Note: the PDK is modified. The flow below ran on ASAP7 with modified .lib files, in which the cells' delays, pin capacitances and power were randomly rescaled. The results are therefore not those of the original ASAP7. The other PDK files (.lef, .gds, wire RC) are unchanged.

[config.mk]
export PLATFORM = asap7
export DESIGN_NAME = vfpu_job_sequencer
export DESIGN_NICKNAME = d
export VERILOG_FILES = /design/src/rtl/hwpe_ctrl_vfpu_package.sv /design/src/rtl/vfpu_chunk_addr_adv.sv /design/src/rtl/vfpu_job_sequencer.sv
export SDC_FILE = /design/constraint.sdc
export NUM_CORES = 1
export LEC_CHECK = 0
export ABC_AREA = 1
export BUFFER_PORTS_ARGS = -buffer_cell BUFx2_ASAP7_75t_R
export CAP_MARGIN = 15
export CORE_MARGIN = 1.5
export CORE_UTILIZATION = 63
export CORNER = TC
export DETAILED_ROUTE_END_ITERATION = 7
export GPL_ROUTABILITY_DRIVEN = 0
export GPL_TIMING_DRIVEN = 0
export PLACE_DENSITY = 0.95
export REMOVE_ABC_BUFFERS = 1
export SLEW_MARGIN = 20
export SYNTH_ARGS = -nofsm -noshare
export SYNTH_HDL_FRONTEND = slang
export SYNTH_SLANG_ARGS = --single-unit
export TC_NLDM_LIB_FILES = /design/modified/asap7sc7p5t_AO_RVT_TT_nldm_211120.lib /design/modified/asap7sc7p5t_INVBUF_RVT_TT_nldm_220122.lib /design/modified/asap7sc7p5t_OA_RVT_TT_nldm_211120.lib /design/modified/asap7sc7p5t_SIMPLE_RVT_TT_nldm_211120.lib /design/modified/asap7sc7p5t_SEQ_RVT_TT_nldm_220123.lib
[constraint.sdc]
# times in ps, capacitances in fF
create_clock -name clk_i -period 890 [get_ports clk_i]
set_clock_uncertainty 10 [all_clocks]
set_input_delay 89 -clock clk_i [delete_from_list [all_inputs] [get_ports clk_i]]
set_output_delay 89 -clock clk_i [all_outputs]
set_load 1 [all_outputs]
[src/rtl/hwpe_ctrl_vfpu_package.sv]
// +----------------------------------------------------------------------+
// | hwpe_ctrl_vfpu_package                                               |
// | Shared types and constants for the VFPU job sequencer.               |
// | Revision: 1.0                                                        |
// +----------------------------------------------------------------------+
`default_nettype none

package hwpe_ctrl_vfpu_package;

    typedef enum logic [2:0] {
        IDLE    = 3'd0,
        LAUNCH  = 3'd1,
        WAIT    = 3'd2,
        ADVANCE = 3'd3,
        DONE    = 3'd4
    } seq_state_t;

    localparam int unsigned ELEM_BYTES = 4;

endpackage

`default_nettype wire

[src/rtl/vfpu_chunk_addr_adv.sv]
// +----------------------------------------------------------------------+
// | vfpu_chunk_addr_adv                                                  |
// | Working base addresses for A, B and result; advance per chunk.       |
// | Revision: 1.0                                                        |
// +----------------------------------------------------------------------+
`default_nettype none

module vfpu_chunk_addr_adv
    import hwpe_ctrl_vfpu_package::*;
#(
    parameter int unsigned ADDR_WIDTH     = 32,
    parameter int unsigned CHUNK_WIDTH    = 16,
    parameter int unsigned BYTES_PER_ELEM = ELEM_BYTES
) (
    input  logic                   clk_i,
    input  logic                   rst_i,
    input  logic                   load_i,
    input  logic                   adv_i,
    input  logic [ADDR_WIDTH-1:0]  base_a_i,
    input  logic [ADDR_WIDTH-1:0]  base_b_i,
    input  logic [ADDR_WIDTH-1:0]  base_res_i,
    input  logic [CHUNK_WIDTH-1:0] incr_elems_i,
    output logic [ADDR_WIDTH-1:0]  base_a_o,
    output logic [ADDR_WIDTH-1:0]  base_b_o,
    output logic [ADDR_WIDTH-1:0]  base_res_o
);

    logic [ADDR_WIDTH-1:0] base_a_q;
    logic [ADDR_WIDTH-1:0] base_b_q;
    logic [ADDR_WIDTH-1:0] base_res_q;
    logic [ADDR_WIDTH-1:0] incr_d;

    // One shared byte increment for all three streams; wraps silently.
    assign incr_d = ADDR_WIDTH'(incr_elems_i) * ADDR_WIDTH'(BYTES_PER_ELEM);

    always_ff @(posedge clk_i) begin
        if (rst_i) begin
            base_a_q   <= '0;
            base_b_q   <= '0;
            base_res_q <= '0;
        end else if (load_i) begin
            base_a_q   <= base_a_i;
            base_b_q   <= base_b_i;
            base_res_q <= base_res_i;
        end else if (adv_i) begin
            base_a_q   <= base_a_q + incr_d;
            base_b_q   <= base_b_q + incr_d;
            base_res_q <= base_res_q + incr_d;
        end
    end

    assign base_a_o   = base_a_q;
    assign base_b_o   = base_b_q;
    assign base_res_o = base_res_q;

endmodule

`default_nettype wire

[src/rtl/vfpu_job_sequencer.sv]
// +----------------------------------------------------------------------+
// | vfpu_job_sequencer                                                   |
// | Splits a VFPU job into chunks and sequences the streamers per chunk. |
// | Revision: 1.0                                                        |
// +----------------------------------------------------------------------+
`default_nettype none

module vfpu_job_sequencer
    import hwpe_ctrl_vfpu_package::*;
#(
    parameter int unsigned DATA_WIDTH  = 32,
    parameter int unsigned ADDR_WIDTH  = 32,
    parameter int unsigned LEN_WIDTH   = 32,
    parameter int unsigned CHUNK_WIDTH = 16
) (
    input  logic                   clk_i,
    input  logic                   rst_i,
    input  logic                   clear_i,
    input  logic                   start_i,
    input  logic [ADDR_WIDTH-1:0]  base_a_i,
    input  logic [ADDR_WIDTH-1:0]  base_b_i,
    input  logic [ADDR_WIDTH-1:0]  base_res_i,
    input  logic [LEN_WIDTH-1:0]   total_len_i,
    input  logic [CHUNK_WIDTH-1:0] chunk_len_i,
    input  logic                   streams_ready_i,
    input  logic                   sink_done_i,
    output logic                   stream_start_o,
    output logic [ADDR_WIDTH-1:0]  base_a_o,
    output logic [ADDR_WIDTH-1:0]  base_b_o,
    output logic [ADDR_WIDTH-1:0]  base_res_o,
    output logic [CHUNK_WIDTH-1:0] trans_size_o,
    output logic [LEN_WIDTH-1:0]   chunk_idx_o,
    output logic                   busy_o,
    output logic                   done_o,
    output logic                   err_o
);

    seq_state_t             state_q;
    logic [LEN_WIDTH-1:0]   remaining_q;
    logic [LEN_WIDTH-1:0]   chunk_idx_q;
    logic [CHUNK_WIDTH-1:0] trans_size_q;
    logic                   start_q;
    logic                   done_q;
    logic                   err_q;

    logic                   sync_rst_d;
    logic [LEN_WIDTH-1:0]   remaining_d;
    logic [CHUNK_WIDTH-1:0] trans_first_d;
    logic [CHUNK_WIDTH-1:0] trans_next_d;

    function automatic logic [CHUNK_WIDTH-1:0] clip_len(
        input logic [LEN_WIDTH-1:0]   rem,
        input logic [CHUNK_WIDTH-1:0] chunk
    );
        logic [LEN_WIDTH-1:0] chunk_ext;
        chunk_ext = LEN_WIDTH'(chunk);
        return (rem < chunk_ext) ? CHUNK_WIDTH'(rem) : chunk;
    endfunction

    assign sync_rst_d    = rst_i | clear_i;
    assign remaining_d   = remaining_q - LEN_WIDTH'(trans_size_q);
    assign trans_first_d = clip_len(total_len_i, chunk_len_i);
    assign trans_next_d  = clip_len(remaining_d, chunk_len_i);

    // Empty and rejected jobs still pass through LAUNCH so that done_o trails
    // start_i by the same two cycles it trails the last sink_done_i.
    always_ff @(posedge clk_i) begin
        if (sync_rst_d) begin
            state_q      <= IDLE;
            remaining_q  <= '0;
            chunk_idx_q  <= '0;
            trans_size_q <= '0;
            start_q      <= 1'b0;
            done_q       <= 1'b0;
            err_q        <= 1'b0;
        end else begin
            start_q <= 1'b0;
            done_q  <= 1'b0;
            unique case (state_q)
                IDLE: begin
                    if (start_i) begin
                        remaining_q  <= total_len_i;
                        chunk_idx_q  <= '0;
                        trans_size_q <= trans_first_d;
                        err_q        <= (chunk_len_i == '0);
                        state_q      <= LAUNCH;
                    end
                end
                LAUNCH: begin
                    if (err_q || (remaining_q == '0)) begin
                        done_q  <= 1'b1;
                        state_q <= DONE;
                    end else if (streams_ready_i) begin
                        start_q <= 1'b1;
                        state_q <= WAIT;
                    end
                end
                WAIT: begin
                    if (sink_done_i) begin
                        state_q <= ADVANCE;
                    end
                end
                ADVANCE: begin
                    remaining_q  <= remaining_d;
                    chunk_idx_q  <= chunk_idx_q + LEN_WIDTH'(1);
                    trans_size_q <= trans_next_d;
                    if (remaining_d == '0) begin
                        done_q  <= 1'b1;
                        state_q <= DONE;
                    end else begin
                        state_q <= LAUNCH;
                    end
                end
                DONE: begin
                    state_q <= IDLE;
                end
                default: begin
                    state_q <= IDLE;
                end
            endcase
        end
    end

    vfpu_chunk_addr_adv #(
        .ADDR_WIDTH     (ADDR_WIDTH),
        .CHUNK_WIDTH    (CHUNK_WIDTH),
        .BYTES_PER_ELEM (DATA_WIDTH / 8)
    ) u_addr_adv (
        .clk_i        (clk_i),
        .rst_i        (sync_rst_d),
        .load_i       ((state_q == IDLE) && start_i),
        .adv_i        (state_q == ADVANCE),
        .base_a_i     (base_a_i),
        .base_b_i     (base_b_i),
        .base_res_i   (base_res_i),
        .incr_elems_i (trans_size_q),
        .base_a_o     (base_a_o),
        .base_b_o     (base_b_o),
        .base_res_o   (base_res_o)
    );

    assign stream_start_o = start_q;
    assign trans_size_o   = trans_size_q;
    assign chunk_idx_o    = chunk_idx_q;
    assign busy_o         = (state_q != IDLE);
    assign done_o         = done_q;
    assign err_o          = err_q;

endmodule

`default_nettype wire

[asap7_excerpts/config.mk]
# Excerpt of asap7/config.mk
# A value set with ?= is a default, which the design's own settings replace.
export DONT_USE_CELLS          = *x1p*_ASAP7* *xp*_ASAP7*
export DONT_USE_CELLS          += SDF* ICG*
export IO_PLACER_H             ?= M4
export IO_PLACER_V             ?= M5
export PLACE_DENSITY ?= 0.60
export MIN_ROUTING_LAYER       ?= M2
export MIN_CLK_ROUTING_LAYER   ?= M4
export MAX_ROUTING_LAYER       ?= M7
[asap7_excerpts/tech.lef]
# Excerpt of asap7/lef/asap7_tech_1x_201209.lef
LAYER M1
  TYPE ROUTING ;
  DIRECTION VERTICAL ;
  PITCH 0.036 ;
  WIDTH 0.018 ;
END M1
LAYER M2
  TYPE ROUTING ;
  DIRECTION HORIZONTAL ;
  WIDTH 0.018 ;
  PITCH 0.045 0.036 ;
END M2
LAYER M3
  TYPE ROUTING ;
  DIRECTION VERTICAL ;
  PITCH 0.036 ;
  WIDTH 0.018 ;
END M3
LAYER M4
  TYPE ROUTING ;
  DIRECTION HORIZONTAL ;
  PITCH 0.048 ;
  WIDTH 0.024 ;
END M4
LAYER M5
  TYPE ROUTING ;
  DIRECTION VERTICAL ;
  PITCH 0.048 ;
  WIDTH 0.024 ;
END M5
LAYER M6
  TYPE ROUTING ;
  DIRECTION HORIZONTAL ;
  PITCH 0.064 ;
  WIDTH 0.032 ;
END M6
LAYER M7
  TYPE ROUTING ;
  DIRECTION VERTICAL ;
  PITCH 0.064 ;
  WIDTH 0.032 ;
  TYPE ROUTING ;
  DIRECTION VERTICAL ;
END M7
# Excerpt of asap7/lef/asap7sc7p5t_28_R_1x_220121a.lef
SITE asap7sc7p5t
  CLASS CORE ;
  SIZE 0.054 BY 0.270 ;
END asap7sc7p5t
[asap7_excerpts/setRC.tcl]
# Excerpt of asap7/setRC.tcl
# kohm/um and fF/um, for estimates until the routed wires are extracted.
set_layer_rc -layer M2 -resistance 4.62311E-02 -capacitance 1.84542E-01
set_layer_rc -layer M3 -resistance 3.63251E-02 -capacitance 1.53955E-01
set_layer_rc -layer M4 -resistance 2.03083E-02 -capacitance 1.89434E-01
set_layer_rc -layer M5 -resistance 1.93005E-02 -capacitance 1.71593E-01
set_layer_rc -layer M6 -resistance 1.18619E-02 -capacitance 1.76146E-01
set_layer_rc -layer M7 -resistance 1.25311E-02 -capacitance 1.47030E-01
set_wire_rc -signal -resistance 3.23151E-02 -capacitance 1.73323E-01
set_wire_rc -clock -resistance 5.13971E-02 -capacitance 1.44549E-01
[asap7_excerpts/modified/cells.lib]
/* modified .lib (not the original values) */
/* An excerpt, not the whole library; the values are the modified ones that the flow read. It holds,
   for a selection of cell families, the type with the most total area after synthesis of run 1. It
   also covers part of the worst setup path after synthesis of run 1. Delay tables are given for
   some arcs of that path, cut to the rows and columns near its slews and loads. Where several
   tables fit an arc's edges, the slowest sets its delay; tables that set no delay on this path are
   left out. Further tables are examples, with their first few index points only. Units and nominal
   conditions, the same in each file, are given once. Everything else is left out. */
/* /design/modified/asap7sc7p5t_AO_RVT_TT_nldm_211120.lib (modified) */
library (asap7sc7p5t_AO_RVT_TT_nldm_211120) {
  delay_model : table_lookup;
  capacitive_load_unit (1,ff);
  leakage_power_unit : "1pW";
  time_unit : "1ps";
  voltage_unit : "1V";
  input_threshold_pct_fall : 50;
  input_threshold_pct_rise : 50;
  nom_voltage : 0.7;
  output_threshold_pct_fall : 50;
  output_threshold_pct_rise : 50;
  slew_lower_threshold_pct_fall : 10;
  slew_lower_threshold_pct_rise : 10;
  slew_upper_threshold_pct_fall : 90;
  slew_upper_threshold_pct_rise : 90;
  lu_table_template (delay_template_7x7_x1) {
    variable_1 : input_net_transition;
    variable_2 : total_output_net_capacitance;
  }
  cell (AO22x1_ASAP7_75t_R) {
    area : 0.13122;
    pin (Y) {
      direction : output;
      function : "(A1 * A2) + (B1 * B2)";
      max_capacitance : 46.08;
      timing () {
        related_pin : "B1";
        timing_sense : positive_unate;
        timing_type : combinational;
        when : "(!A1 * A2 * B2)";
        cell_fall (delay_template_7x7_x1) {
          index_1 ("5, 10, 20");
          index_2 ("1.44, 2.88");
          values ( \
            "22.4758, 26.935", \
            "23.5529, 28.0198", \
            "26.2108, 30.6453" \
          );
        }
      }
    }
    pin (A1) {
      direction : input;
      capacitance : 0.526333;
    }
    pin (A2) {
      direction : input;
      capacitance : 0.576092;
    }
    pin (B1) {
      direction : input;
      capacitance : 0.559674;
    }
    pin (B2) {
      direction : input;
      capacitance : 0.597053;
    }
  }
  cell (AO32x1_ASAP7_75t_R) {
    area : 0.11664;
    leakage_power () {
      value : 141.548;
    }
    pin (Y) {
      direction : output;
      function : "(A1 * A2 * A3) + (B1 * B2)";
      max_capacitance : 46.08;
    }
    pin (A1) {
      direction : input;
      capacitance : 0.708383;
    }
    pin (A2) {
      direction : input;
      capacitance : 0.58779;
    }
    pin (A3) {
      direction : input;
      capacitance : 0.656111;
    }
    pin (B1) {
      direction : input;
      capacitance : 0.624702;
    }
    pin (B2) {
      direction : input;
      capacitance : 0.565598;
    }
  }
}
/* /design/modified/asap7sc7p5t_INVBUF_RVT_TT_nldm_220122.lib (modified) */
library (asap7sc7p5t_INVBUF_RVT_TT_nldm_211120) {
  lu_table_template (delay_template_7x7_x1) {
    variable_1 : input_net_transition;
    variable_2 : total_output_net_capacitance;
  }
  cell (BUFx2_ASAP7_75t_R) {
    area : 0.0729;
    leakage_power () {
      value : 231.924;
    }
    pin (Y) {
      direction : output;
      function : "A";
      max_capacitance : 92.16;
      timing () {
        related_pin : "A";
        timing_sense : positive_unate;
        timing_type : combinational;
        cell_rise (delay_template_7x7_x1) {
          index_1 ("5, 10, 20");
          index_2 ("1.44, 2.88, 5.76");
          values ( \
            "13.8827, 16.6007, 21.4986", \
            "15.3399, 18.0009, 22.9885", \
            "17.9882, 20.6672, 25.5434" \
          );
        }
      }
    }
    pin (A) {
      direction : input;
      capacitance : 0.657163;
    }
  }
  cell (INVx1_ASAP7_75t_R) {
    area : 0.04374;
    leakage_power () {
      value : 67.5296;
    }
    pin (Y) {
      direction : output;
      function : "!A";
      max_capacitance : 46.08;
      timing () {
        related_pin : "A";
        timing_sense : negative_unate;
        timing_type : combinational;
        cell_rise (delay_template_7x7_x1) {
          index_1 ("5, 10, 20, 40, 80, 160");
          index_2 ("1.44, 2.88, 5.76, 11.52, 23.04, 46.08");
          values ( \
            "7.57776, 11.9931, 20.7712, 38.2621, 73.2156, 143.098", \
            "8.94424, 13.3309, 22.1283, 39.61, 74.516, 144.395", \
            "11.7568, 16.2967, 24.9923, 42.3822, 77.3896, 147.186", \
            "15.9379, 21.7418, 30.7707, 48.135, 83.0045, 153.069", \
            "21.6549, 29.8303, 41.8261, 60.024, 94.7331, 164.407", \
            "29.4946, 40.857, 57.5735, 81.697, 118.585, 187.687" \
          );
        }
      }
    }
    pin (A) {
      direction : input;
      capacitance : 0.94849;
    }
  }
}
/* /design/modified/asap7sc7p5t_OA_RVT_TT_nldm_211120.lib (modified) */
library (asap7sc7p5t_OA_RVT_TT_nldm_211120) {
  lu_table_template (delay_template_7x7_x1) {
    variable_1 : input_net_transition;
    variable_2 : total_output_net_capacitance;
  }
  power_lut_template (power_template_7x7_x1) {
    variable_1 : input_transition_time;
    variable_2 : total_output_net_capacitance;
  }
  cell (OA21x2_ASAP7_75t_R) {
    area : 0.10206;
    leakage_power () {
      value : 417.882;
    }
    pin (Y) {
      direction : output;
      function : "(A1 * B) + (A2 * B)";
      max_capacitance : 92.16;
      timing () {
        related_pin : "A1";
        timing_sense : positive_unate;
        timing_type : combinational;
        cell_rise (delay_template_7x7_x1) {
          index_1 ("10, 20");
          index_2 ("1.44, 2.88, 5.76");
          values ( \
            "12.8544, 14.9493, 18.5834", \
            "14.7361, 16.7992, 20.4396" \
          );
        }
      }
      internal_power () {
        related_pin : "B";
        when : "(!A1 * A2)";
        rise_power (power_template_7x7_x1) {
          index_1 ("5, 10");
          index_2 ("1.44, 2.88");
          values ( \
            "0.267746, 0.280685", \
            "0.262038, 0.274587" \
          );
        }
      }
    }
    pin (A1) {
      direction : input;
      capacitance : 0.593512;
    }
    pin (A2) {
      direction : input;
      capacitance : 0.625833;
    }
    pin (B) {
      direction : input;
      capacitance : 0.61274;
    }
  }
}
/* /design/modified/asap7sc7p5t_SIMPLE_RVT_TT_nldm_211120.lib (modified) */
library (asap7sc7p5t_SIMPLE_RVT_TT_nldm_211120) {
  lu_table_template (delay_template_7x7_x1) {
    variable_1 : input_net_transition;
    variable_2 : total_output_net_capacitance;
  }
  power_lut_template (power_template_7x7_x1) {
    variable_1 : input_transition_time;
    variable_2 : total_output_net_capacitance;
  }
  cell (AND2x2_ASAP7_75t_R) {
    area : 0.08748;
    leakage_power () {
      value : 269.615;
    }
    pin (Y) {
      direction : output;
      function : "(A * B)";
      max_capacitance : 92.16;
      timing () {
        related_pin : "B";
        timing_sense : positive_unate;
        timing_type : combinational;
        cell_rise (delay_template_7x7_x1) {
          index_1 ("10, 20");
          index_2 ("1.44, 2.88");
          values ( \
            "11.5731, 13.5561", \
            "13.2496, 15.2179" \
          );
        }
      }
      internal_power () {
        related_pin : "B";
        rise_power (power_template_7x7_x1) {
          index_1 ("5, 10");
          index_2 ("1.44, 2.88");
          values ( \
            "0.229377, 0.239761", \
            "0.224947, 0.235217" \
          );
        }
      }
    }
    pin (A) {
      direction : input;
      capacitance : 0.531659;
    }
    pin (B) {
      direction : input;
      capacitance : 0.578954;
    }
  }
  cell (FAx1_ASAP7_75t_R) {
    area : 0.20412;
    leakage_power () {
      value : 339.502;
    }
    pin (CON) {
      direction : output;
      function : "(!A * !B) + (!A * !CI) + (!B * !CI)";
      max_capacitance : 46.08;
      timing () {
        related_pin : "B";
        timing_sense : negative_unate;
        timing_type : combinational;
        when : "(A * !CI)";
        cell_fall (delay_template_7x7_x1) {
          index_1 ("40, 80, 160");
          index_2 ("1.44, 2.88, 5.76");
          values ( \
            "24.8414, 31.7058, 45.0438", \
            "32.4956, 41.3607, 55.9408", \
            "42.4114, 54.3768, 73.3941" \
          );
        }
      }
    }
    pin (SN) {
      direction : output;
      function : "(A * B * !CI) + (A * !B * CI) + (!A * B * CI) + (!A * !B * !CI)";
      max_capacitance : 46.08;
    }
    pin (A) {
      direction : input;
      capacitance : 2.2837;
    }
    pin (B) {
      direction : input;
      capacitance : 2.49589;
    }
    pin (CI) {
      direction : input;
      capacitance : 1.86807;
    }
  }
  cell (NAND2x1_ASAP7_75t_R) {
    area : 0.08748;
    leakage_power () {
      value : 183.383;
    }
    pin (Y) {
      direction : output;
      function : "(!A) + (!B)";
      max_capacitance : 46.08;
      timing () {
        related_pin : "A";
        timing_sense : negative_unate;
        timing_type : combinational;
        cell_fall (delay_template_7x7_x1) {
          index_1 ("5, 10, 20, 40");
          index_2 ("0.72, 1.44, 2.88");
          values ( \
            "5.98381, 7.66848, 10.9838", \
            "7.04986, 8.75248, 12.0864", \
            "8.50936, 10.5127, 14.0702", \
            "10.5779, 13.0473, 17.2057" \
          );
        }
      }
    }
    pin (A) {
      direction : input;
      capacitance : 1.44567;
    }
    pin (B) {
      direction : input;
      capacitance : 1.44588;
    }
  }
  cell (NOR2x1_ASAP7_75t_R) {
    area : 0.08748;
    leakage_power () {
      value : 129.659;
    }
    pin (Y) {
      direction : output;
      function : "(!A * !B)";
      max_capacitance : 46.08;
      timing () {
        related_pin : "B";
        timing_sense : negative_unate;
        timing_type : combinational;
        cell_rise (delay_template_7x7_x1) {
          index_1 ("5, 10, 20");
          index_2 ("0.72, 1.44");
          values ( \
            "7.48014, 10.1582", \
            "8.83924, 11.5838", \
            "11.1729, 14.4009" \
          );
        }
      }
    }
    pin (A) {
      direction : input;
      capacitance : 1.08147;
    }
    pin (B) {
      direction : input;
      capacitance : 1.09855;
    }
  }
  cell (OR3x1_ASAP7_75t_R) {
    area : 0.08748;
    leakage_power () {
      value : 215.355;
    }
    pin (Y) {
      direction : output;
      function : "(A) + (B) + (C)";
      max_capacitance : 46.08;
      timing () {
        related_pin : "A";
        timing_sense : positive_unate;
        timing_type : combinational;
        cell_rise (delay_template_7x7_x1) {
          index_1 ("5, 10, 20");
          index_2 ("0.72, 1.44");
          values ( \
            "9.31329, 11.4555", \
            "10.4863, 12.6244", \
            "12.4988, 14.6421" \
          );
        }
      }
    }
    pin (A) {
      direction : input;
      capacitance : 0.585594;
    }
    pin (B) {
      direction : input;
      capacitance : 0.547531;
    }
    pin (C) {
      direction : input;
      capacitance : 0.547815;
    }
  }
  cell (XNOR2x2_ASAP7_75t_R) {
    area : 0.16038;
    pin (Y) {
      direction : output;
      function : "(A * B) + (!A * !B)";
      max_capacitance : 92.16;
      timing () {
        related_pin : "B";
        timing_sense : negative_unate;
        timing_type : combinational;
        when : "!A";
        cell_fall (delay_template_7x7_x1) {
          index_1 ("10, 20");
          index_2 ("1.44, 2.88");
          values ( \
            "24.9292, 27.4635", \
            "26.7667, 29.3181" \
          );
        }
      }
    }
    pin (A) {
      direction : input;
      capacitance : 1.23527;
    }
    pin (B) {
      direction : input;
      capacitance : 1.19424;
    }
  }
  cell (XOR2x2_ASAP7_75t_R) {
    area : 0.16038;
    leakage_power () {
      value : 411.587;
    }
    pin (Y) {
      direction : output;
      function : "(A * !B) + (!A * B)";
      max_capacitance : 92.16;
    }
    pin (A) {
      direction : input;
      capacitance : 1.16946;
    }
    pin (B) {
      direction : input;
      capacitance : 1.23448;
    }
  }
}
/* /design/modified/asap7sc7p5t_SEQ_RVT_TT_nldm_220123.lib (modified) */
library (asap7sc7p5t_SEQ_RVT_TT_nldm_220123) {
  lu_table_template (delay_template_7x7) {
    variable_1 : input_net_transition;
    variable_2 : total_output_net_capacitance;
  }
  power_lut_template (passive_power_template_7x1) {
    variable_1 : input_transition_time;
  }
  cell (DFFHQNx1_ASAP7_75t_R) {
    area : 0.2916;
    leakage_power () {
      value : 351.498;
    }
    pin (QN) {
      direction : output;
      function : "IQN";
      max_capacitance : 46.08;
      timing () {
        related_pin : "CLK";
        timing_sense : non_unate;
        timing_type : rising_edge;
        cell_fall (delay_template_7x7) {
          index_1 ("5, 10, 20");
          index_2 ("0.72, 1.44, 2.88");
          values ( \
            "24.0601, 26.8334, 31.2408", \
            "24.9817, 27.7542, 32.162", \
            "26.7156, 29.4889, 33.8958" \
          );
        }
      }
    }
    pin (CLK) {
      direction : input;
      capacitance : 0.52221;
      internal_power () {
        when : "(!D * !QN)";
        fall_power (passive_power_template_7x1) {
          index_1 ("5, 10");
          values ( \
            "0.895186, 0.889832" \
          );
        }
      }
    }
    pin (D) {
      direction : input;
      capacitance : 0.614704;
    }
    ff (IQN,IQNN) {
      clocked_on : "CLK";
      next_state : "!D";
    }
  }
}
The following results are with the modified .lib, not the original.
* Cells and area after synthesis of run 1, for the excerpt's cell types
** Instances and area
- DFFHQNx1 :: count 182, area 53.071 µm²
- OA21x2 :: count 187, area 19.085 µm²
- AND2x2 :: count 211, area 18.458 µm²
- INVx1 :: count 317, area 13.866 µm²
- XOR2x2 :: count 67, area 10.745 µm²
- NOR2x1 :: count 118, area 10.323 µm²
- AO32x1 :: count 78, area 9.098 µm²
- NAND2x1 :: count 83, area 7.261 µm²
- BUFx2 :: count 88, area 6.415 µm²
- XNOR2x2 :: count 28, area 4.491 µm²
- OR3x1 :: count 28, area 2.449 µm²
- FAx1 :: count 7, area 1.429 µm²
- AO22x1 :: count 10, area 1.312 µm²
- types not in the excerpt (32) :: count 631, area 68.963 µm²
- total :: count 2035, area 226.967 µm²

* Worst setup path after synthesis of run 1, arc by arc
Ideal clock, no wire load.
** Launch
- Kind :: flip-flop to flip-flop
- Launch clock arrival :: 0.0 ps
** Arcs
- DFFHQNx1 :: timing arc CLK to QN, transitions rise to fall, input transition 0.0 ps, fanout 2, load capacitance 1.53 fF, arc delay 26.2 ps, output arrival 26.2 ps
- INVx1 :: timing arc A to Y, transitions fall to rise, input transition 13.6 ps, fanout 8, load capacitance 13.05 fF, arc delay 45.2 ps, output arrival 71.4 ps
- FAx1 :: timing arc B to CON, transitions rise to fall, input transition 89.1 ps, fanout 2, load capacitance 1.97 fF, arc delay 37.0 ps, output arrival 108.4 ps
- INVx1 :: timing arc A to Y, transitions fall to rise, input transition 42.2 ps, fanout 2, load capacitance 2.49 fF, arc delay 20.6 ps, output arrival 129.0 ps
- FAx1 :: timing arc CI to CON, transitions rise to fall, input transition 24.4 ps, fanout 1, load capacitance 0.95 fF, arc delay 17.2 ps, output arrival 146.3 ps
- INVx1 :: timing arc A to Y, transitions fall to rise, input transition 26.6 ps, fanout 2, load capacitance 1.94 fF, arc delay 14.8 ps, output arrival 161.1 ps
- NAND2x1 :: timing arc A to Y, transitions rise to fall, input transition 18.1 ps, fanout 2, load capacitance 1.26 fF, arc delay 9.7 ps, output arrival 170.8 ps
- AO22x1 :: timing arc B1 to Y, transitions fall to fall, input transition 9.9 ps, fanout 2, load capacitance 1.67 fF, arc delay 24.3 ps, output arrival 195.0 ps
- NOR2x1 :: timing arc B to Y, transitions fall to rise, input transition 14.0 ps, fanout 2, load capacitance 1.17 fF, arc delay 11.6 ps, output arrival 206.6 ps
- OA21x2 :: timing arc A1 to Y, transitions rise to rise, input transition 14.7 ps, fanout 2, load capacitance 1.71 fF, arc delay 14.1 ps, output arrival 220.8 ps
- AND3x1 :: timing arc A to Y, transitions rise to rise, input transition 7.6 ps, fanout 1, load capacitance 1.10 fF, arc delay 13.5 ps, output arrival 234.3 ps
- NOR2x1 :: timing arc B to Y, transitions rise to fall, input transition 8.8 ps, fanout 3, load capacitance 2.24 fF, arc delay 12.6 ps, output arrival 246.9 ps
- OA21x2 :: timing arc A1 to Y, transitions fall to fall, input transition 18.9 ps, fanout 3, load capacitance 3.40 fF, arc delay 18.2 ps, output arrival 265.1 ps
- OAI21x1 :: timing arc A2 to Y, transitions fall to rise, input transition 10.2 ps, fanout 1, load capacitance 1.19 fF, arc delay 7.8 ps, output arrival 272.8 ps
- XNOR2x2 :: timing arc B to Y, transitions rise to fall, input transition 10.5 ps, fanout 1, load capacitance 1.02 fF, arc delay 24.3 ps, output arrival 297.1 ps
- OAI21x1 :: timing arc A2 to Y, transitions fall to rise, input transition 7.4 ps, fanout 1, load capacitance 0.58 fF, arc delay 5.9 ps, output arrival 303.0 ps
- AND2x2 :: timing arc B to Y, transitions rise to rise, input transition 10.9 ps, fanout 1, load capacitance 0.61 fF, arc delay 10.6 ps, output arrival 313.6 ps
** End of the path
- Arrival time :: 313.6 ps
- Required time :: 874.4 ps
- Path slack :: 560.7 ps

The following results are with the modified .lib, not the original.
==> results.sh, run 1 <==
export IMPL_post_route_period_util_pct=47.9
export IMPL_cts_hold_buf=0
export IMPL_vias_per_cell=8.15
export IMPL_swShare_pct=28.5
export IMPL_max_freq_mhz=2340
export IMPL_rsz0062_at_grt="false"
export IMPL_status="completed"
export IMPL_cap_violations=0
export IMPL_grt_use_total_pct=15.0
export IMPL_cts_reportedPaths_clkPinSlew_ps=16
export IMPL_die_width_um=22.0
export IMPL_synth_area_per_cell_um2=0.112
export IMPL_synth_comb_area_leader="compound AO/OA/AOI/OAI gates"
export IMPL_tightest_slew_ps=164
export IMPL_irDropWorstVdd_mv=2.13
export IMPL_max_stage_delay_ps=67
export IMPL_coreArea_um2=353
export IMPL_r2r_start="trans_size_o[0]"
export IMPL_die_h_um=22.0
export IMPL_hold_violations=0
export IMPL_startpoint_type="input port"
export IMPL_required_ps=942
export IMPL_timing_rr_end="trans_size_o[9]"
export IMPL_p_leak_uw=0.446
export IMPL_period_needed_ps=427
export IMPL_crit_type="in2reg"
export IMPL_drive_above_1_share_pct=41.0
export IMPL_ys_seq_area_share_pct=23.4
export IMPL_ys_ff_latch=182
export IMPL_synthSimpleGateAreaFrac_pct=26.1
export IMPL_grt_ovfl_total=0
export IMPL_slowest_stage="NOR2x1"
export IMPL_power_internal_uw=693
export IMPL_r2r_setup_slack_ps=477
export IMPL_dr_total_vias=19870
export IMPL_worstPathCellList="BUFx2 > BUFx16f > BUFx10 > AND3x1 > NOR2x1 > BUFx6f > BUFx6f > INVx2 > OA21x2 > OA21x2 > OA21x2"
export IMPL_synthXorXnorAreaFrac_pct=7.41
export IMPL_worstSkewPairLatency_ps=78
export IMPL_relSlewSlack_pct=48.8
export IMPL_start_util_pct=64.3
export IMPL_cts_resized=0
export IMPL_seqPwrFrac_pct=41.8
export IMPL_htreeDepth=4
export IMPL_drtAntennaViolNets=0
export IMPL_ios=298
export IMPL_netlist_area_um2=227
export IMPL_fin_util_pct=73.0
export IMPL_numCtsBuffers=17
export IMPL_clockRootBuffer="BUFx4"
export IMPL_powerDensity_mw_per_mm2=3760
export IMPL_cts_sinks=182
export IMPL_whs_path_depth=2
export IMPL_synth_warnings=1
export IMPL_placed_cell_area_um2=252
export IMPL_end_kind="register"
export IMPL_portBuffers=297
export IMPL_ys_async_sr_fraction_pct=0
export IMPL_p_sw_uw=276
export IMPL_setup_viol=0
export IMPL_cp_max_fo=32
export IMPL_arrival_ps=479
export IMPL_cp_common_cell="OA21x2"
export IMPL_drc_errors=0
export IMPL_final_cell_area_um2=258
export IMPL_dpl_cell_count=2407
export IMPL_r2r_worst_path_cells=17
export IMPL_hold_path_class="in2reg"
export IMPL_clockBufferDepth=2
export IMPL_nets=2445
export IMPL_pwr_share_clk_pct=27.1
export IMPL_num_rows=69
export IMPL_combPwrFrac_pct=31.1
export IMPL_dr_pass1_iters=4
export IMPL_synth_fa_ha_area_share_pct=1.15
export IMPL_cts_setup_buffers=0
export IMPL_cts_tree="built"
export IMPL_wl_per_cell_um=2.54
export IMPL_synth_compound_area_share_pct=31.5
export IMPL_yosysUniqueCellTypes=45
export IMPL_diodes=0
export IMPL_hold_slack_ps=17.8
export IMPL_syn_to_final_growth_pct=13.6
export IMPL_ys_flop_type="DFFHQNx1"
export IMPL_drt_wl_total_um=6200
export IMPL_grt_pass1_vias=18060
export IMPL_path_buf_inv=6
export IMPL_min_from="streams_ready_i"
export IMPL_syn_inst=2035
export IMPL_grt_max_degree=33
export IMPL_drt_iter0_markers=466
export IMPL_place_detailed_hpwl_um=4920
export IMPL_min_to="stream_start_o"
export IMPL_grt_pass1_wl_um=9360
export IMPL_fin_cells=2439
export IMPL_critPathTopFamily="buffers and inverters"
export IMPL_die_area_um2=483
export IMPL_slew_viol_final=0
power by group through the flow:
stage                     sequential, uW  combinational, uW  clock, uW
after floorplan                      416                242          0
after global placement               417                290          0
after detailed placement             418                298          0
after CTS                            406                299        263
after global routing                 405                310        270
final                                405                302        262
cells in the mapped netlist, types with 28 or more instances:
library cell	n	area, um2
XOR2x2	67	10.7
NOR2x1	118	10.3
AND3x1	154	13.5
BUFx2	88	6.42
AND2x2	211	18.5
DFFHQNx1	182	53.1
NAND2x1	83	7.26
OA21x2	187	19.1
AOI21x1	51	5.95
AO32x1	78	9.10
OAI21x1	151	17.6
OR3x1	28	2.45
AO21x1	71	6.21
XNOR2x2	28	4.49
INVx1	317	13.9
worst max path at each step:
stage          slack, ps    start  cells after the start                 endpoint
6_report             463  start_i                     11          trans_size_o[2]
4_1_cts              480  start_i                     11          trans_size_o[8]
3_5_place_dp         405  start_i                     11          trans_size_o[1]
3_3_place_gp        -559  start_i                      7          trans_size_o[1]
2_1_floorplan        -90  start_i                      6  u_addr_adv.base_b_o[29]
5_1_grt              461  start_i                     11          trans_size_o[1]
per-stage QoR:
stage,power (uW),TNS (ps),worst slack [ps]
finish,969,0,463
global placement,707,-43738,-559
CTS,967,0,480
floorplan,657,-2617,-90.1
global route,985,0,461
detailed placement,715,0,405
cell usage in the layout, fill, tap and decap left out, drive strengths merged, types with 17 or more instances in the layout:
| cell | instances |
|---|---|
| BUF | 361 |
| INV | 344 |
| AND2 | 215 |
| OA21 | 187 |
| DFFHQN | 182 |
| AND3 | 156 |
| OAI21 | 151 |
| NOR2 | 121 |
| NAND2 | 83 |
| AO32 | 78 |
| AO21 | 71 |
| XOR2 | 68 |
| AOI21 | 51 |
| XNOR2 | 36 |
| OR3 | 28 |
| AOI22 | 27 |
| AND4 | 24 |
| OA211 | 22 |
| OAI22 | 17 |
per-layer routing:
layer / track usage, % / vias to the layer above / wire, um
M5: 4.83 / 4 / 326
M3: 31.8 / 1720 / 3050
M6: 0 / 0 / 8
M4: 4.17 / 318 / 821
M7: 0 / - / 0
M1: - / 7357 / -
M2: 31.7 / 10471 / 1990
worst register-to-register path, stage by stage (launching register included):
cell      delay (ps)
DFFHQNx1          51
INVx1             24
AND2x2            16
FAx1              28
AND2x2            16
OAI21x1            8
OAI21x1           19
AOI21x1           25
NOR2x1            22
OAI21x1           10
AND2x2            13
AND2x2            11
INVx1              8
OAI21x1            8
OAI21x1           39
AND3x1            63
OAI21x1           21
OA21x2            14
sequential cells by signal, indices dropped and copies added (netlist names):
register               count
u_addr_adv.base_a_o       32
trans_size_o              16
remaining_q               32
err_o                      1
chunk_idx_o               32
stream_start_o             1
u_addr_adv.base_res_o     32
done_o                     1
state_q                    3
u_addr_adv.base_b_o       32
cell type report:
| type | instances | area [um2] |
|---|---|---|
| flip-flops and latches | 182 | 53.1 |
| repair buffers | 339 | 29.8 |
| clock inverters | 10 | 0.875 |
| clock buffers | 22 | 4.93 |
| multi-input cells | 1414 | 150 |
| inverters | 334 | 15.0 |
| fillers | 1657 | 95.3 |
| well taps | 138 | 4.02 |
cells by family after synthesis:
logic type / after synthesis
simple gates: 659
flops: 182
fa+ha+maj: 16
xor+xnor: 104
buf+inv: 439
compound gates: 635
Power figures use the tool's default switching activity.
==> run 2: changes to the inputs <==
--- a/config.mk
+++ b/config.mk
@@ -9,12 +9,12 @@
 export BUFFER_PORTS_ARGS = -buffer_cell BUFx2_ASAP7_75t_R
 export CAP_MARGIN = 15
 export CORE_MARGIN = 1.5
-export CORE_UTILIZATION = 63
+export CORE_UTILIZATION = 53
 export CORNER = TC
 export DETAILED_ROUTE_END_ITERATION = 7
 export GPL_ROUTABILITY_DRIVEN = 0
 export GPL_TIMING_DRIVEN = 0
-export PLACE_DENSITY = 0.95
+export PLACE_DENSITY = 0.86
 export REMOVE_ABC_BUFFERS = 1
 export SLEW_MARGIN = 20
 export SYNTH_ARGS = -nofsm -noshare
==> constraint.sdc (replaced) <==
# times in ps, capacitances in fF
create_clock -name clk_i -period 365 [get_ports clk_i]
set_clock_uncertainty 10 [all_clocks]
set_input_delay 36.5 -clock clk_i [delete_from_list [all_inputs] [get_ports clk_i]]
set_output_delay 36.5 -clock clk_i [all_outputs]
set_load 1 [all_outputs]
The following results are with the modified .lib, not the original.
==> run 2 against run 1 <==
The run now ends with setup timing unresolved. Die area grew 16%. Largest cell class unchanged. First-iteration DRC count fell by 9.4%. Via count up 10%. Highest routed layer is now M7. Wire length up 13%. Clock power is 130% higher. Sequential share of layout area decreased by 1.9 points. Worst setup slack got worse by 470 ps. Critical path depth rose by 1. Global-route usage shrank 0.58 points. Flip-flop and latch count unchanged. Clock-buffer cell count shrank 3.
==> results.sh, run 2 (synthesized netlist as in run 1, its figures left out) <==
export IMPL_powerDensity_mw_per_mm2=8520
export IMPL_tns_ps=-22.1
export IMPL_power_internal_uw=1710
export IMPL_irDropWorstVdd_mv=5.00
export IMPL_post_route_period_util_pct=102
export IMPL_end_kind="register"
export IMPL_seqPwrFrac_pct=40.8
export IMPL_wl_per_cell_um=2.49
export IMPL_worstSkewPairLatency_ps=91
export IMPL_combPwrFrac_pct=33.9
export IMPL_drive_above_1_share_pct=49.1
export IMPL_cts_reportedPaths_clkPinSlew_ps=19
export IMPL_p_sw_uw=712
export IMPL_layout_commonest_cell="BUFx2"
export IMPL_portBuffers=297
export IMPL_tightest_slew_ps=224
export IMPL_pwr_share_clk_pct=25.4
export IMPL_clockBufferDepth=2
export IMPL_hold_slack_ps=4.97
export IMPL_grt_pass1_wl_um=10400
export IMPL_p_leak_uw=0.490
export IMPL_cts_tree="built"
export IMPL_drtAntennaViolNets=0
export IMPL_nets=2804
export IMPL_pre_cts_ws_ps=-99.5
export IMPL_die_area_um2=561
export IMPL_numCtsBuffers=17
export IMPL_dr_pass1_iters=5
export IMPL_cp_max_fo=74
export IMPL_worstPathCellList="BUFx4 > AND3x2 > BUFx6f > BUFx12 > BUFx6f > NOR2x2 > BUFx6f > BUFx6f > BUFx6f > BUFx6f > AO32x1 > OA21x2"
export IMPL_num_rows=76
export IMPL_max_stage_delay_ps=46
export IMPL_die_h_um=23.7
export IMPL_syn_to_final_growth_pct=25.2
export IMPL_crit_type="in2reg"
export IMPL_hold_violations=0
export IMPL_clockRootBuffer="BUFx4"
export IMPL_slowest_stage="BUFx4"
export IMPL_setup_viol=5
export IMPL_grt_ovfl_total=0
export IMPL_htreeDepth=4
export IMPL_final_cell_area_um2=284
export IMPL_cap_violations=0
export IMPL_startpoint_type="input port"
export IMPL_path_buf_inv=8
export IMPL_period_needed_ps=372
export IMPL_hold_path_class="in2reg"
export IMPL_dr_total_vias=21950
export IMPL_critPathTopFamily="buffers and inverters"
export IMPL_drt_wl_total_um=7010
export IMPL_max_freq_mhz=2690
export IMPL_slew_viol_final=0
export IMPL_drc_errors=0
export IMPL_grt_pass1_vias=20005
export IMPL_arrival_ps=430
export IMPL_ios=298
export IMPL_status="finished, violations left"
export IMPL_cp_common_cell="BUFx6f"
export IMPL_coreArea_um2=423
export IMPL_grt_max_degree=75
export IMPL_place_detailed_hpwl_um=4990
export IMPL_placed_cell_area_um2=252
export IMPL_start_util_pct=53.6
export IMPL_diodes=0
export IMPL_grt_use_total_pct=14.4
export IMPL_swShare_pct=29.4
export IMPL_relSlewSlack_pct=30.1
export IMPL_violations="setup timing"
export IMPL_required_ps=424
export IMPL_fin_ws_ps=-6.88
export IMPL_vias_per_cell=7.81
export IMPL_die_width_um=23.7
export IMPL_r2r_setup_slack_ps=5
export IMPL_cts_sinks=182
export IMPL_layout_common_cells="BUFx2 (654), INVx1 (312), AND2x2 (211)"
export IMPL_drt_iter0_markers=422
-- run 2: worst paths after layout --
check / start / endpoint / depth (start not counted)
max: start_i / u_addr_adv.base_res_o[12] / 12
min: total_len_i[24] / remaining_q[24] / 7
max reg2reg: state_q[2] / u_addr_adv.base_res_o[12] / 12
min reg2reg: chunk_idx_o[20] / chunk_idx_o[20] / 2
-- run 2: worst reg2reg max path: stages (launching register included) --
cell,delay [ps]
DFFHQNx1,35
AND2x2,14
AND3x2,27
BUFx6f,24
BUFx12,30
BUFx6f,27
NOR2x2,30
BUFx6f,31
BUFx6f,21
BUFx6f,28
BUFx6f,22
AO32x1,29
OA21x2,15
-- run 2: stage by stage --
step,util (%),power (uW),std cells
after floorplan,-,1600,1930
after global placement,57.7,1730,2379
after detailed placement,59.6,1740,2421
after CTS,66.4,2400,2773
after global routing,67.1,2470,2812
final,67.1,2420,2812
-- run 2: what timing repair did --
action                                  CTS  global route
cloned                                    0             0
hold buffers                            319            39
endpoints found under the setup margin   35            28
gates resized for setup                   5             2
pin swaps                                 1             0
setup buffers                             1             0
hold endpoints to repair                151            51
-- run 2: power groups by stage --
stage	Combinational (uW)	Clock, uW	Sequential [uW]
2_1_floorplan	589	0	1010
3_5_place_dp	724	0	1020
5_1_grt	844	636	987
6_report	820	614	988
4_1_cts	800	616	988
3_3_place_gp	710	0	1020
-- run 2: layout make-up --
cell class / count / area (um2)
multi-input cells: 1414 / 150
fillers: 1906 / 139
repair buffers: 698 / 55.8
flip-flops and latches: 182 / 53.1
inverters: 334 / 15.0
well taps: 152 / 4.43
clock buffers: 19 / 4.24
clock inverters: 13 / 1.18
-- run 2: layer usage --
metal / share of wire [%] / GRT usage [%] / wire length (um)
M7: 0.014 / 0 / 1
M6: 0 / 0 / 0
M5: 4.6 / 4.39 / 326
M4: 14 / 3.83 / 947
M3: 51 / 31.3 / 3540
M2: 31 / 30.1 / 2190
==> run 3: changes to the inputs <==
--- a/config.mk
+++ b/config.mk
@@ -8,6 +8,7 @@
 export ABC_AREA = 1
 export BUFFER_PORTS_ARGS = -buffer_cell BUFx2_ASAP7_75t_R
 export CAP_MARGIN = 15
+export CORE_ASPECT_RATIO = 1.5
 export CORE_MARGIN = 1.5
 export CORE_UTILIZATION = 53
 export CORNER = TC
The following results are with the modified .lib, not the original.
==> run 3 against run 2 <==
The run now ends clean. Power rose by 7.1%. Global-route usage fell by 0.64 points. Sequential share of layout area up 0.65 points. Die area up 0.46%. Worst setup slack better by 18 ps.
==> results.sh, run 3 (synthesized netlist as in run 1, its figures left out) <==
export IMPL_status="completed"
export IMPL_rsz0062_at_grt="false"
export IMPL_drt_iter0_markers=437
export IMPL_cts_sinks=182
export IMPL_syn_to_final_growth_pct=21.0
export IMPL_grt_pass1_vias=19138
export IMPL_num_rows=93
export IMPL_vias_per_cell=7.63
export IMPL_worstPathCellList="AND2x2 > AND3x1 > BUFx10 > BUFx12 > BUFx10 > NOR2x2 > BUFx6f > BUFx6f > BUFx6f > BUFx6f > AO32x1 > OA21x2"
export IMPL_cp_common_cell="BUFx6f"
export IMPL_nets=2628
export IMPL_p_leak_uw=0.474
export IMPL_setup_viol=0
export IMPL_arrival_ps=407
export IMPL_die_width_um=19.9
export IMPL_period_needed_ps=354
export IMPL_hold_violations=0
export IMPL_cts_tree="built"
export IMPL_irDropWorstVdd_mv=5.30
export IMPL_place_detailed_hpwl_um=5100
export IMPL_grt_max_degree=75
export IMPL_layout_common_cells="BUFx2 (477), INVx1 (312), AND2x2 (211)"
export IMPL_powerDensity_mw_per_mm2=9450
export IMPL_end_kind="register"
export IMPL_die_area_um2=564
export IMPL_post_route_period_util_pct=96.9
export IMPL_max_stage_delay_ps=34
export IMPL_clockRootBuffer="BUFx8"
export IMPL_grt_use_total_pct=13.8
export IMPL_grt_pass1_wl_um=9940
export IMPL_wl_per_cell_um=2.47
export IMPL_slew_viol_final=0
export IMPL_ios=298
export IMPL_start_util_pct=53.6
export IMPL_fin_util_pct=64.9
export IMPL_dr_total_vias=20377
export IMPL_drc_errors=0
export IMPL_drive_above_1_share_pct=45.5
export IMPL_wl_m4_um=852
export IMPL_drtAntennaViolNets=0
export IMPL_required_ps=419
export IMPL_dr_pass1_iters=4
export IMPL_worstSkewPairLatency_ps=72
export IMPL_m2_length_um=2050
export IMPL_final_cell_area_um2=275
export IMPL_clockBufferDepth=2
export IMPL_startpoint_type="register"
export IMPL_cp_max_fo=12
export IMPL_portBuffers=297
export IMPL_diodes=0
export IMPL_final_fill_count=2105
export IMPL_coreArea_um2=423
export IMPL_cap_violations=0
export IMPL_relSlewSlack_pct=42.6
export IMPL_tightest_slew_ps=184
export IMPL_die_h_um=28.3
export IMPL_layout_commonest_cell="BUFx2"
export IMPL_critPathTopFamily="buffers and inverters"
export IMPL_hold_path_class="in2reg"
export IMPL_grt_ovfl_total=0
export IMPL_cts_reportedPaths_clkPinSlew_ps=18
export IMPL_max_freq_mhz=2830
export IMPL_path_buf_inv=7
export IMPL_numCtsBuffers=17
export IMPL_slowest_stage="DFFHQNx1"
export IMPL_crit_type="reg2reg"
export IMPL_drt_wl_total_um=6600
export IMPL_placed_cell_area_um2=253
export IMPL_htreeDepth=4
export IMPL_wl_m3_um=3450
[run 3: path summary, 6_finish.rpt]
check | startpoint | to | slack (ps) | cells past startpoint
worst max-delay path | state_q[2] | remaining_q[25] | 11 | 12
worst min-delay path | base_a_i[8] | u_addr_adv.base_a_o[8] | 3 | 4
worst max register to register | state_q[2] | remaining_q[25] | 11 | 12
worst min register to register | chunk_idx_o[5] | chunk_idx_o[5] | 25 | 2
[run 3: power breakdown]
part | internal (uW) | switching [uW]
Sequential | 962 | 29.3
Clock | 499 | 326
Combinational | 403 | 376
Total | 1860 | 731
[run 3: metal layers]
| layer | track usage, % | share of wire (%) |
|---|---|---|
| M2 | 27.4 | 31 |
| M3 | 31.3 | 52 |
| M4 | 4.07 | 13 |
| M5 | 3.42 | 3.8 |
| M6 | 0 | 0 |
| M7 | 0 | 0 |
[run 3: metrics by stage]
step,std cells,TNS [ps],hold WS [ps],power (uW),setup slack [ps]
floorplan,1930,-65944,23.7,1600,-573
global placement,2413,-134332,24.6,1730,-1075
detailed placement,2454,-9413,24.8,1750,-108
CTS,2667,0,0.132,2590,4.46
global route,2670,0,0.583,2640,2.35
finish,2670,0,2.54,2590,11.4
[run 3: worst register-to-register path, stage by stage, from the launching register on]
cell	delay [ps]
DFFHQNx1	34
AND2x2	14
AND3x1	28
BUFx10	28
BUFx12	29
BUFx10	34
NOR2x2	25
BUFx6f	24
BUFx6f	22
BUFx6f	26
BUFx6f	26
AO32x1	33
OA21x2	14
[run 3: final cells by class]
class	instances	area [um2]	share of cell area, %
multi-input cells	1414	150	54.7
flip-flops and latches	182	53.1	19.3
repair buffers	522	42.9	15.6
inverters	334	15.0	5.48
clock buffers	21	6.79	2.47
well taps	186	5.42	1.97
clock inverters	11	1.24	0.451
[run 3: what timing repair did]
action                                  4_1_cts  5_1_grt
setup buffers                                 1        2
endpoints found under the setup margin       76       32
hold buffers                                180        1
resized for setup                             6        2
pin swaps                                     1        0
hold endpoints to repair                    136        1
